--- src/rtl/ram_stream_reader.sv ---
// Burst read controller: issues sequential RAM reads from a base address and
// presents the returned words as a valid/ready stream through a 2-entry buffer.
module ram_stream_reader #(
   parameter int addressWidth = 16,
   parameter int dataWidth    = 16,
   parameter int lenWidth     = 17
) (
   input  logic                           clk,
   input  logic                           reset,
   input  logic                           start,
   input  logic        [addressWidth-1:0] base_addr,
   input  logic        [lenWidth-1:0]     length,
   output logic                           busy,
   output logic                           done,
   output logic        [addressWidth-1:0] mem_address,
   output logic                           mem_rd_wrn,
   output logic signed [dataWidth-1:0]    mem_data_in,
   input  logic signed [dataWidth-1:0]    mem_data_out,
   output logic signed [dataWidth-1:0]    out_data,
   output logic                           out_valid,
   input  logic                           out_ready
);

   typedef enum logic [1:0] {IDLE, READ, FINISH} state_t;

   state_t                         state_q, state_d;
   logic        [addressWidth-1:0] addr_q, addr_d;
   logic        [lenWidth-1:0]     len_q, len_d;
   logic        [lenWidth-1:0]     issued_q, issued_d;
   logic        [lenWidth-1:0]     popped_q, popped_d;
   logic                           rd_pending_q, rd_pending_d;
   logic        [1:0]              cnt_q, cnt_d;
   logic signed [dataWidth-1:0]    buf0_q, buf0_d;
   logic signed [dataWidth-1:0]    buf1_q, buf1_d;

   logic       pop, push, start_ok, room, issue, last_pop;
   logic [2:0] occ;

   assign out_valid   = (cnt_q != 2'd0);
   assign out_data    = buf0_q;
   assign mem_address = addr_q;
   assign mem_rd_wrn  = 1'b1;
   assign mem_data_in = '0;

   assign pop      = out_valid && out_ready;
   assign push     = rd_pending_q;
   assign start_ok = (state_q == IDLE) && start;
   // Words already buffered or in flight; a pop this edge frees one slot.
   assign occ      = {1'b0, cnt_q} + {2'b00, rd_pending_q};
   assign room     = pop ? (occ < 3'd3) : (occ < 3'd2);
   assign issue    = (state_q == READ) && (issued_q < len_q) && room;
   assign last_pop = pop && ((popped_q + lenWidth'(1)) == len_q);

   always_ff @(posedge clk or negedge reset) begin
      if (!reset) begin
         state_q      <= IDLE;
         addr_q       <= '0;
         len_q        <= '0;
         issued_q     <= '0;
         popped_q     <= '0;
         rd_pending_q <= 1'b0;
         cnt_q        <= 2'd0;
         buf0_q       <= '0;
         buf1_q       <= '0;
      end else begin
         state_q      <= state_d;
         addr_q       <= addr_d;
         len_q        <= len_d;
         issued_q     <= issued_d;
         popped_q     <= popped_d;
         rd_pending_q <= rd_pending_d;
         cnt_q        <= cnt_d;
         buf0_q       <= buf0_d;
         buf1_q       <= buf1_d;
      end
   end

   always_comb begin
      state_d = state_q;
      case (state_q)
         IDLE:    if (start) state_d = (length == '0) ? FINISH : READ;
         READ:    if (last_pop) state_d = FINISH;
         FINISH:  state_d = IDLE;
         default: state_d = IDLE;
      endcase
   end

   always_comb begin
      busy = (state_q == READ);
      done = (state_q == FINISH);
   end

   always_comb begin
      addr_d       = addr_q;
      len_d        = len_q;
      issued_d     = issued_q;
      popped_d     = popped_q;
      rd_pending_d = issue;
      cnt_d        = cnt_q;
      buf0_d       = buf0_q;
      buf1_d       = buf1_q;

      if (start_ok) begin
         addr_d   = base_addr;
         len_d    = length;
         issued_d = '0;
         popped_d = '0;
      end
      if (issue) begin
         issued_d = issued_q + lenWidth'(1);
         addr_d   = addr_q + addressWidth'(1);
      end
      if (pop) popped_d = popped_q + lenWidth'(1);

      // Buffer is a 2-deep shift queue with buf0 as the head.
      case ({push, pop})
         2'b10: begin
            if (cnt_q == 2'd0) buf0_d = mem_data_out;
            else               buf1_d = mem_data_out;
            cnt_d = cnt_q + 2'd1;
         end
         2'b01: begin
            buf0_d = buf1_q;
            cnt_d  = cnt_q - 2'd1;
         end
         2'b11: begin
            if (cnt_q == 2'd1) begin
               buf0_d = mem_data_out;
            end else begin
               buf0_d = buf1_q;
               buf1_d = mem_data_out;
            end
         end
         default: ;
      endcase
   end

endmodule

--- config.mk ---
export PLATFORM = ihp-sg13g2
export DESIGN_NAME = ram_stream_reader
export DESIGN_NICKNAME = d
export VERILOG_FILES = /design/src/rtl/ram_stream_reader.sv
export SDC_FILE = /design/constraint.sdc
export NUM_CORES = 1
export LEC_CHECK = 0
export BUFFER_PORTS_ARGS = -buffer_cell sg13g2_buf_2
export CELL_PAD_IN_SITES_DETAIL_PLACEMENT = 2
export CELL_PAD_IN_SITES_GLOBAL_PLACEMENT = 2
export CORE_MARGIN = 20
export CORE_UTILIZATION = 37
export DETAILED_ROUTE_END_ITERATION = 10
export GPL_ROUTABILITY_DRIVEN = 1
export HOLD_SLACK_MARGIN = 0.12
export PLACE_DENSITY = 0.9
export SLEW_MARGIN = 20
export SYNTH_ARGS = -nofsm -noshare
export SYNTH_HDL_FRONTEND = slang
export SYNTH_SLANG_ARGS = --single-unit
--- constraint.sdc ---
create_clock -name clk -period 1.99 [get_ports clk]
set_clock_uncertainty 0.2 [all_clocks]
set_input_delay 0 -clock clk [delete_from_list [all_inputs] [get_ports clk]]
set_output_delay 0 -clock clk [all_outputs]
set_load 0.03 [all_outputs]
# After elaboration in Yosys (flattened, before gate mapping)
# Index checks and enable logic that the tools add are counted.
# totals
mem_bits_rw	0
latch_bits	0
inputBits	53
mem_count	0
word_cells	64
register_bits	104
rom_bits	0
out_inout_bits	52
# op_classes
muxes	17
order_cmp	3
n_addsub	6
multipliers	0
bitwise_logic	0
eq_ne	12
shifts	0
div_mod_pow	0
n_reduce_logical	17
# op_table
cell	n
two-way mux 16 bit	6
two-way mux 17 bit	3
case mux 16 bit (3 select lines)	1
adder 17 x 1 -> 17 bit (second input constant)	2
case mux 16 bit (2 select lines)	1
equality test 17 bit	1
logical NOT 17 bit	1
less-than comparator 17 bit	1
adder 16 x 1 -> 16 bit (second input constant)	1
nonzero test 2 bit	5
!= test 2 bit (second input constant)	4
case mux 2 bit (2 select lines)	2
equality test 2 x 1 -> 1 bit (second input constant)	3
equality test 2 bit (second input constant)	3
less-than comparator 3 x 2 -> 1 bit (second input constant)	2
two-way mux 2 bit	3
logical AND 1 bit	5
logical NOT 2 bit	2
AND reduction 2 bit	2
adder 2 x 1 -> 3 bit	1
AND reduction 3 bit	1
nonzero test 3 bit	1
adder 2 x 1 -> 2 bit (second input constant)	1
!= test 2 x 1 -> 1 bit (second input constant)	1
2 further kinds	2

# Longest topological paths before layout
# Gate-level depths: netlist (run 1).
# logic_depth
word_depth	5
depth_mapped	11
ltp_nobuf	7

# Worst setup path before layout (run 1)
# No wires, ideal clock.
# synth_timing
path_kind	reg2reg
start	reg popped_q[0]
end	reg state_q[1]
slack_ns	0.250
t_arrival_ns	1.422
n_path_buf	4
stages_incl_launch_ff	12
required_ns	1.673
path_cell_list	dfrbpq_1 -> buf_16 -> nand4_1 -> buf_4 -> nor4_2 -> buf_8 -> and3_1 -> buf_8 -> xor2_1 -> a221oi_1 -> nor4_2 -> a21o_1
# synth_between
elab_chain_cells	5
# synth_lines
item	line_no	text
start: declaration	30	logic [lenWidth-1:0] popped_q, popped_d;
start signal: assignment	70	popped_q <= popped_d;
adder 17 x 1 -> 17 bit	52	assign last_pop = pop && ((popped_q + lenWidth'(1)) == len_q);
equality test 17 bit	52	
logical AND 1 bit	52	
!= test 2 x 1 -> 1 bit (no source line)	n/a	
AND reduction 2 bit (no source line)	n/a	
end signal: assignment	66	state_q <= state_d;
end: declaration	26	state_t state_q, state_d;
# No other way between the ends.
# A chain may end at the register's enable or synchronous reset.

# Final worst setup path (run 1)
# layout_timing
start	reg popped_q[1]
end	reg state_q[1]
# Same word-level chain as after synthesis.

==> impl_metrics.toml, run 1 <==
[floorplanning]
coreArea_um2 = 28500
dieWidth_um = 212.0
initial_utilization_pct = 38.40
taps = 0
dieArea_um2 = 44940
ioPinCount = 105
die_height_um = 212.0
row_count = 44

[synth]
netlist_area_um2 = 10940
synth-seq-cells = 104
ys.flop_type = "dfrbpq_1"
ys_seq_area_share_pct = 46.56
synth.largest_area_cell = "dfrbpq_1"
yosys_warnings = 1
synth_area_leaders = "dfrbpq_1 47%, o21ai_1 9.3%, mux2_1 4.3%"
yosysMostFrequentCell = "o21ai_1"
synth_commonest_cells = "112 x o21ai_1, 104 x dfrbpq_1, 61 x nand2_1"
yosys.cell_types.count = 38
netlist_instances = 700
synth_top_area_share_pct = 46.56
synth.avg_cell_area_um2 = 15.63

[route]
routed_wl_um = 37830
dr.first_iter.drc_count = 505
drt-vias-per-instance = 6.765
drtPass1Iterations = 4
post_drt_wl_per_cell_um = 39.25
ant_nets = 0
dr_total_vias = 6521
drcViolationCount = 0

[global_route]
grt_first_pass_wirelength_um = 54240
top_usage_layer = "Metal2"
use_metal4_pct = 1.214
grt_pass1_vias = 6800
overflow = 0
grt_usage_pct = 10.71
grt_max_degree = 17
antenna_found_initial = 0
metal2_usage_pct = 30.03
grt_util_metal3_pct = 13.66

[outcome]
violations = "max-fanout violations"
outcome = "complete, but fails checks"

[clock_tree]
clkTransAtPathRegs_ps = 30
clock_sinks = 104
cts_buffer_depth = 2
cts_tree = "built"
htreeDepth = 4
cts_buffers = 17
root_buffer = "buf_8"
clk-insertion-delay-late_ps = 300

[sta]
tightest_slew_ps = 431.6
fmax_mhz = 503.7
layout_min_cycle_time_ps = 1985
drv_fanout = 1
finalMaxSlewViolations = 0
min_period_over_period_pct = 99.76
setup_viol = 0
max_slew_margin_pct = 82.79
finalHoldViolations = 0

[setup_path]
arrival_ps = 1970
cp.required_ps = 1970
path_common_cell = "nor4_2"
critPathTopFamily = "simple AND/OR/NAND/NOR gates"
cp.depth = 9
critPathBufInv = 2
endpoint_kind = "register"
crit_path_start_kind = "register"
cp_max_fo = 6
crit_path_max_incr_delay_ps = 240
path_class = "register to register"
reg2regPathDepth = 9
worst_path_max_delay_cell = "nand4_1"
worstPathCellList = "nand4_1 -> nor4_2 -> buf_2 -> buf_1 -> xnor2_1 -> nand3_1 -> or3_1 -> nor4_2 -> a21o_1"

[layout]
seqCellArea_um2 = 5111
drive_above_1_share_pct = 14.83
fin_area_um2 = 14640
multi_input_area_um2 = 4854
syn_to_final_growth_pct = 33.75
finalNetCount = 1011
nFillCells = 1757
diodes = 0

[job]
drv_cap = 0

[power]
swShare_pct = 22.80
ir_drop_uv = 7160
p_switching_uw = 1366
power_density_nw_per_um2 = 409.3
p_leak_uw = 0.9646
p_comb_share_pct = 16.6
power_uw = 5992
pwr-share-seq_pct = 51.8
p_int_uw = 4624
clockPowerShare_pct = 31.6

[placed_design]
placed_area_um2 = 11650
gp_congestion = 0.5431
dpl.hpwl_um = 20320
io_buffer_count = 87

[min_path]
hold_class = "register to register"
whs_path_depth = 2
-- power groups by stage --
stage	clock (uW)	combinational, uW	sequential, uW
after CTS	1870	927	3080
after global routing	1990	1070	3110
after detailed placement	0	759	3110
after global placement	0	743	3100
after floorplan	0	413	3200
final	1890	997	3100
-- cell families (layout without fill, tap and decap cells) --
| logic type | Yosys count | count (layout) | synth area share (%) |
|---|---|---|---|
| flops | 104 | 104 | 46.56 |
| simple gates | 254 | 254 | 20.91 |
| buf+inv | 116 | 365 | 9.417 |
| other cells | 2 | 17 | 0.1326 |
| compound gates | 170 | 170 | 14.96 |
| mux | 26 | 26 | 4.311 |
| xor+xnor | 28 | 28 | 3.714 |
-- worst min-delay path: stages (launching register included) --
cell and delay, ps:
dfrbpq_1 180, nand2_1 40, o21ai_1 50
-- flip-flops by register name, summed over array words and instances, names as in the netlist --
register,flops
len_q,17
popped_q,17
out_data,16
issued_q,17
push,1
state_q,2
buf1_q,16
cnt_q,2
mem_address,16
-- metal layers --
| metal | wire (um) | share of wire (%) | vias to the layer above |
|---|---|---|---|
| Metal5 | 0 | 0 | - |
| Metal4 | 2671 | 7.1 | 0 |
| Metal3 | 13820 | 37 | 299 |
| Metal2 | 21340 | 56 | 3251 |
| Metal1 | - | - | 2971 |
-- cells in the final DEF, fill, tap and decap left out, types with 3 or more instances in the layout --
cell type and instances:
buf_16 16, nor4_1 7, dfrbpq_1 95, nand2_1 61
a221oi_1 5, a21oi_1 20, nand3b_1 11, nor4_2 5
o21ai_1 112, dfrbpq_2 9, and2_1 25, a21oi_2 3
nor2_1 40, dlygate4sd3_1 127, xor2_1 14, a22oi_1 28
nor3_1 14, buf_8 4, nand2b_1 16, inv_1 60
xnor2_1 14, nand3_1 27, and3_1 3, nand4_1 11
mux2_1 26, buf_1 63, tielo 16, nor2b_1 17
buf_2 93
-- stage by stage --
stage / setup WS, ps / util, % / hold slack, ps / cells / TNS [ps]
2_1_floorplan: 250.5 / - / -104.4 / 715 / 0
3_3_place_gp: 157.0 / 40.86 / -14.60 / 807 / 0
3_5_place_dp: 63.44 / 40.86 / -14.23 / 807 / 0
4_1_cts: 8.498 / 50.92 / 120.3 / 959 / 0
5_1_grt: -45.19 / 51.36 / 145.9 / 964 / -118.8
6_report: 4.763 / 51.36 / 117.9 / 964 / 0
-- final timing paths --
check	start	to	slack, ps
worst max register to register	popped_q[1]	state_q[1]	5
min in group asynchronous	reset	buf1_q[0]	340
worst min-delay path	buf1_q[10]	buf1_q[10]	120
worst max-delay path	popped_q[1]	state_q[1]	5
worst min register to register	buf1_q[10]	buf1_q[10]	120
max in group asynchronous	reset	len_q[4]	870
-- timing repair --
item                                    4_1_cts  5_1_grt
endpoints found under the setup margin        0       41
hold buffers                                127        0
endpoints found under the hold margin       117        0
gates resized for setup                       0       26
setup buffers                                 0        5
-- layout make-up --
type / instances / share of cell area, %
tie: 17 / 0.8428
clock inverter: 8 / 0.2975
inverter: 52 / 1.934
multi-input combinational: 478 / 33.16
sequential: 104 / 34.92
timing repair buffer: 288 / 23.74
clock buffer: 17 / 5.119
(Power assumes the default switching activity.)
==> inputs of run 2 (changes only) <==
--- a/config.mk
+++ b/config.mk
@@ -14,6 +14,7 @@
 export GPL_ROUTABILITY_DRIVEN = 1
 export HOLD_SLACK_MARGIN = 0.12
 export PLACE_DENSITY = 0.9
+export REMOVE_ABC_BUFFERS = 1
 export SLEW_MARGIN = 20
 export SYNTH_ARGS = -nofsm -noshare
 export SYNTH_HDL_FRONTEND = slang
==> impl_metrics.toml, run 2 (same netlist as run 1, synthesis figures left out) <==
[sta]
tightest_slew_ps = 354.6
finalHoldViolations = 0
setup_viol = 0
rsz0062_at_grt = "true"
max_slew_margin_pct = 85.86
fmax_mhz = 507.5
min_period_over_period_pct = 99.02
fin_ws_ps = 19.47
whs_ps = 126.9
drv_fanout = 1
finalMaxSlewViolations = 0
layout_min_cycle_time_ps = 1971

[route]
drt-vias-per-instance = 6.751
drtPass1Iterations = 5
post_drt_wl_per_cell_um = 38.17
ant_nets = 0
drcViolationCount = 0
routed_wl_um = 37940
wl_metal4_um = 2208
route.metal3.wl_um = 13480
dr.first_iter.drc_count = 478
dr_total_vias = 6710
wl_metal2_um = 22230

[power]
ir_drop_uv = 4870
power_density_nw_per_um2 = 401.3
p_leak_uw = 0.9558
power_uw = 5977

[clock_tree]
clkTransAtPathRegs_ps = 30
clk-insertion-delay-late_ps = 300
root_buffer = "buf_8"
cts_tree = "built"
clock_sinks = 104
htreeDepth = 4
cts_buffer_depth = 2
cts_buffers = 17

[min_path]
whs_path_depth = 2
min_from = "buf1_q[9]"
whs_endpoint = "out_data[9]"
hold_class = "register to register"

[setup_path]
path_class = "register to register"
arrival_ps = 1930
critPathBufInv = 2
cp.required_ps = 1950
crit_path_start_kind = "register"
worstPathCellList = "xor2_1 -> nor4_1 -> nor3_2 -> nand4_1 -> a22oi_1 -> buf_4 -> buf_4 -> mux2_1 -> o21ai_1"
timing.rr.start = "len_q[11]"
reg2regPathDepth = 9
crit_path_max_incr_delay_ps = 240
rr_endpoint = "mem_address[5]"
r2r_slack_ps = 20
critPathTopFamily = "simple AND/OR/NAND/NOR gates"
path_common_cell = "buf_4"
cp_max_fo = 8
worst_path_max_delay_cell = "dfrbpq_1"
endpoint_kind = "register"

[global_route]
grt_pass1_vias = 6757
grt_max_degree = 17
top_usage_layer = "Metal2"
grt_util_metal3_pct = 13.30
use_metal4_pct = 0.5921
antenna_found_initial = 0
grt_usage_pct = 10.68
grt_first_pass_wirelength_um = 53730
metal2_usage_pct = 30.98
overflow = 0

[placed_design]
dp_slack_ps = 99.14
gp_congestion = 0.5228
io_buffer_count = 87
dpl.hpwl_um = 20180
numPlacedInstances = 812
placed_area_um2 = 11680

[outcome]
violations = "max-fanout violations"
outcome = "complete, but fails checks"

[layout]
fin_area_um2 = 14890
largestRegisters = "issued_q x17, len_q x17, popped_q x17"
nFillCells = 1737
layout_common_cells = "132 x dlygate4sd3_1, 112 x o21ai_1, 99 x dfrbpq_1"
syn_to_final_growth_pct = 36.09
final_common_cell = "dlygate4sd3_1"
stdcell_count = 994
finalNetCount = 1041
drive_above_1_share_pct = 14.29
diodes = 0

[floorplanning]
dieWidth_um = 212.0
die_height_um = 212.0
initial_utilization_pct = 38.40
taps = 0
coreArea_um2 = 28500
ioPinCount = 105
row_count = 44
dieArea_um2 = 44940

[job]
drv_cap = 0
## run 2: cell count changes in the layout (fill, tap and decap cells not counted), sizes merged
cell         previous run  this run
buf                   178       203
dlygate4sd3           127       132
## run 2: per-stage QoR
stage                     TNS [ps]  utilization (%)
after floorplan             -18730                -
after global routing        -202.5            52.26
after global placement           0            40.98
after detailed placement         0            40.98
after CTS                        0            51.27
final                            0            52.26
## run 2: what timing repair did
item,4_1_cts,5_1_grt
hold buffers,131,1
resized for setup,0,19
setup buffers,0,25
hold endpoints to repair,125,1
endpoints found under the setup margin,0,40
## run 2: layer usage
| metal | vias up | share of wire, % |
|---|---|---|
| Metal2 | 3418 | 59 |
| Metal5 | - | 0.061 |
| Metal4 | 4 | 5.8 |
| Metal3 | 263 | 36 |
| Metal1 | 3025 | - |
## run 2: worst max-delay path by stage
stage               cells past startpoint  slack (ps)   startpoint              to
floorplan                               7        -640         push     issued_q[0]
global placement                        9         200         push  mem_address[7]
detailed placement                      9         100         push  mem_address[4]
CTS                                     9          80         push  mem_address[4]
global route                            8         -60  popped_q[2]      state_q[1]
finish                                  9          20    len_q[11]  mem_address[5]
## run 2: worst min-delay path: cells and delay by family (launching register included)
kind,cells,cell delay (ps)
compound gates,2,120
flops,1,180
## run 2: where the power goes
| part | total [uW] | switching [uW] | internal (uW) |
|---|---|---|---|
| logic | 983 | 603 | 380 |
| clock network | 1900 | 678 | 1220 |
| registers | 3100 | 93.5 | 3000 |
## run 2: area by class of cell
class	instances	area, um2	share of cell area [%]
repair buffers	318	3729	25.03
inverters	52	283.0	1.900
tie cells	17	123.4	0.8284
multi-input cells	478	4863	32.65
clock inverters	8	43.55	0.2924
clock buffers	17	749.3	5.031
flip-flops and latches	104	5104	34.27
==> inputs of run 3 (changes only) <==
--- a/config.mk
+++ b/config.mk
@@ -5,11 +5,13 @@
 export SDC_FILE = /design/constraint.sdc
 export NUM_CORES = 1
 export LEC_CHECK = 0
+export ABC_AREA = 0
 export BUFFER_PORTS_ARGS = -buffer_cell sg13g2_buf_2
 export CELL_PAD_IN_SITES_DETAIL_PLACEMENT = 2
 export CELL_PAD_IN_SITES_GLOBAL_PLACEMENT = 2
 export CORE_MARGIN = 20
 export CORE_UTILIZATION = 37
+export CTS_BUF_LIST = sg13g2_buf_16
 export DETAILED_ROUTE_END_ITERATION = 10
 export GPL_ROUTABILITY_DRIVEN = 1
 export HOLD_SLACK_MARGIN = 0.12
==> impl_metrics.toml, run 3 (same netlist as run 1, synthesis figures left out) <==
[sta]
min_period_over_period_pct = 95.34
whs_ps = 124.6
tns_ps = 0
finalMaxSlewViolations = 0
finalHoldViolations = 0
tightest_slew_ps = 351.7
max_slew_margin_pct = 85.97
rsz0062_at_grt = "true"
fmax_mhz = 527.1
drv_fanout = 1
layout_min_cycle_time_ps = 1897
fin_ws_ps = 92.67
setup_viol = 0

[setup_path]
worst_path_max_delay_cell = "dfrbpq_1"
worstPathCellList = "nand4_1 -> buf_1 -> xnor2_1 -> nor4_1 -> nand3_1 -> or3_1 -> nor4_2 -> a21o_1"
path_class = "register to register"
crit_path_max_incr_delay_ps = 240
critPathTopFamily = "simple AND/OR/NAND/NOR gates"
cp_max_fo = 6
crit_path_start_kind = "register"
endpoint_kind = "register"
arrival_ps = 1800
cp.required_ps = 1890
critPathBufInv = 1

[layout]
largestRegisters = "issued_q x17, len_q x17, popped_q x17"
drive_above_1_share_pct = 14.25
syn_to_final_growth_pct = 26.81
finalNetCount = 973
layout_common_cells = "112 x o21ai_1, 102 x dfrbpq_1, 94 x buf_2"
diodes = 0
final_common_cell = "o21ai_1"

[route]
dr_total_vias = 5842
post_drt_wl_per_cell_um = 33.33
drtPass1Iterations = 4
ant_nets = 0
routed_wl_um = 30860
wl_metal4_um = 822
route.metal3.wl_um = 11520
dr.first_iter.drc_count = 374
drt-vias-per-instance = 6.309
top_layer = "Metal4"
wl_metal2_um = 18520
drcViolationCount = 0

[floorplanning]
die_height_um = 212.0
initial_utilization_pct = 38.40
ioPinCount = 105
taps = 0
dieArea_um2 = 44940
row_count = 44
dieWidth_um = 212.0
coreArea_um2 = 28500

[clock_tree]
cts_buffers = 17
cts_tree = "built"
cts_buffer_depth = 2
clk-insertion-delay-late_ps = 220
clkTransAtPathRegs_ps = 30
htreeDepth = 4
root_buffer = "buf_16"
clock_sinks = 104

[global_route]
antenna_found_initial = 0
grt_first_pass_wirelength_um = 46900
overflow = 0
grt_usage_pct = 9.224
grt_pass1_vias = 6249
grt_max_degree = 17

[outcome]
outcome = "complete, but fails checks"
violations = "max-fanout violations"

[power]
ir_drop_uv = 14850
power_density_nw_per_um2 = 420.8
power_uw = 5839
p_leak_uw = 0.9885

[placed_design]
dp_slack_ps = 99.14
io_buffer_count = 87
dpl.hpwl_um = 20180
gp_congestion = 0.5228

[job]
drv_cap = 0

[min_path]
hold_class = "register to register"
run 3: worst register-to-register path, stage by stage (launching register included):
cell and delay, ps:
dfrbpq_1 240, nand4_1 180, buf_1 180, xnor2_1 120, nor4_1 170, nand3_1 150
or3_1 200, nor4_2 190, a21o_1 150
run 3: what timing repair did:
action | CTS | global route
resized for setup | 0 | 8
hold buffers | 76 | 0
hold endpoints to repair | 112 | 0
endpoints found under the setup margin | 0 | 27
setup buffers | 0 | 13
run 3: path summary, 6_finish.rpt:
| path | startpoint | endpoint | slack [ps] | depth (start not counted) |
|---|---|---|---|---|
| max in group asynchronous | reset | mem_address[6] | 770 | 5 |
| min in group asynchronous | reset | issued_q[2] | 200 | 2 |
| min reg2reg | buf1_q[5] | out_data[5] | 120 | 2 |
| max | popped_q[1] | state_q[1] | 90 | 8 |
| min | buf1_q[5] | out_data[5] | 120 | 2 |
| max reg2reg | popped_q[1] | state_q[1] | 90 | 8 |
run 3: per-stage QoR:
stage,utilization [%],cells,instance area [um2]
after detailed placement,40.98,812,11680
final,48.69,926,13880
after global routing,48.69,926,13880
after floorplan,-,651,10310
after global placement,40.98,812,11680
after CTS,48.19,913,13740
run 3: cell type report:
type	count	area (um2)
fillers	1825	14620
clock buffers	17	771.1
clock inverters	8	43.55
flip-flops and latches	104	5098
tie cells	17	123.4
repair buffers	250	2725
multi-input cells	478	4834
inverters	52	283.0
run 3: per-layer routing:
metal   global-route usage, %  up-vias
Metal3                  12.22       95
Metal5                      0        -
Metal2                  26.10     2861
Metal4                 0.2270        0
Metal1                      -     2886
run 3: power breakdown:
part / switching (uW) / internal (uW)
Sequential: 88.6 / 3000
Combinational: 538 / 316
Clock: 649 / 1240
Total: 1280 / 4560
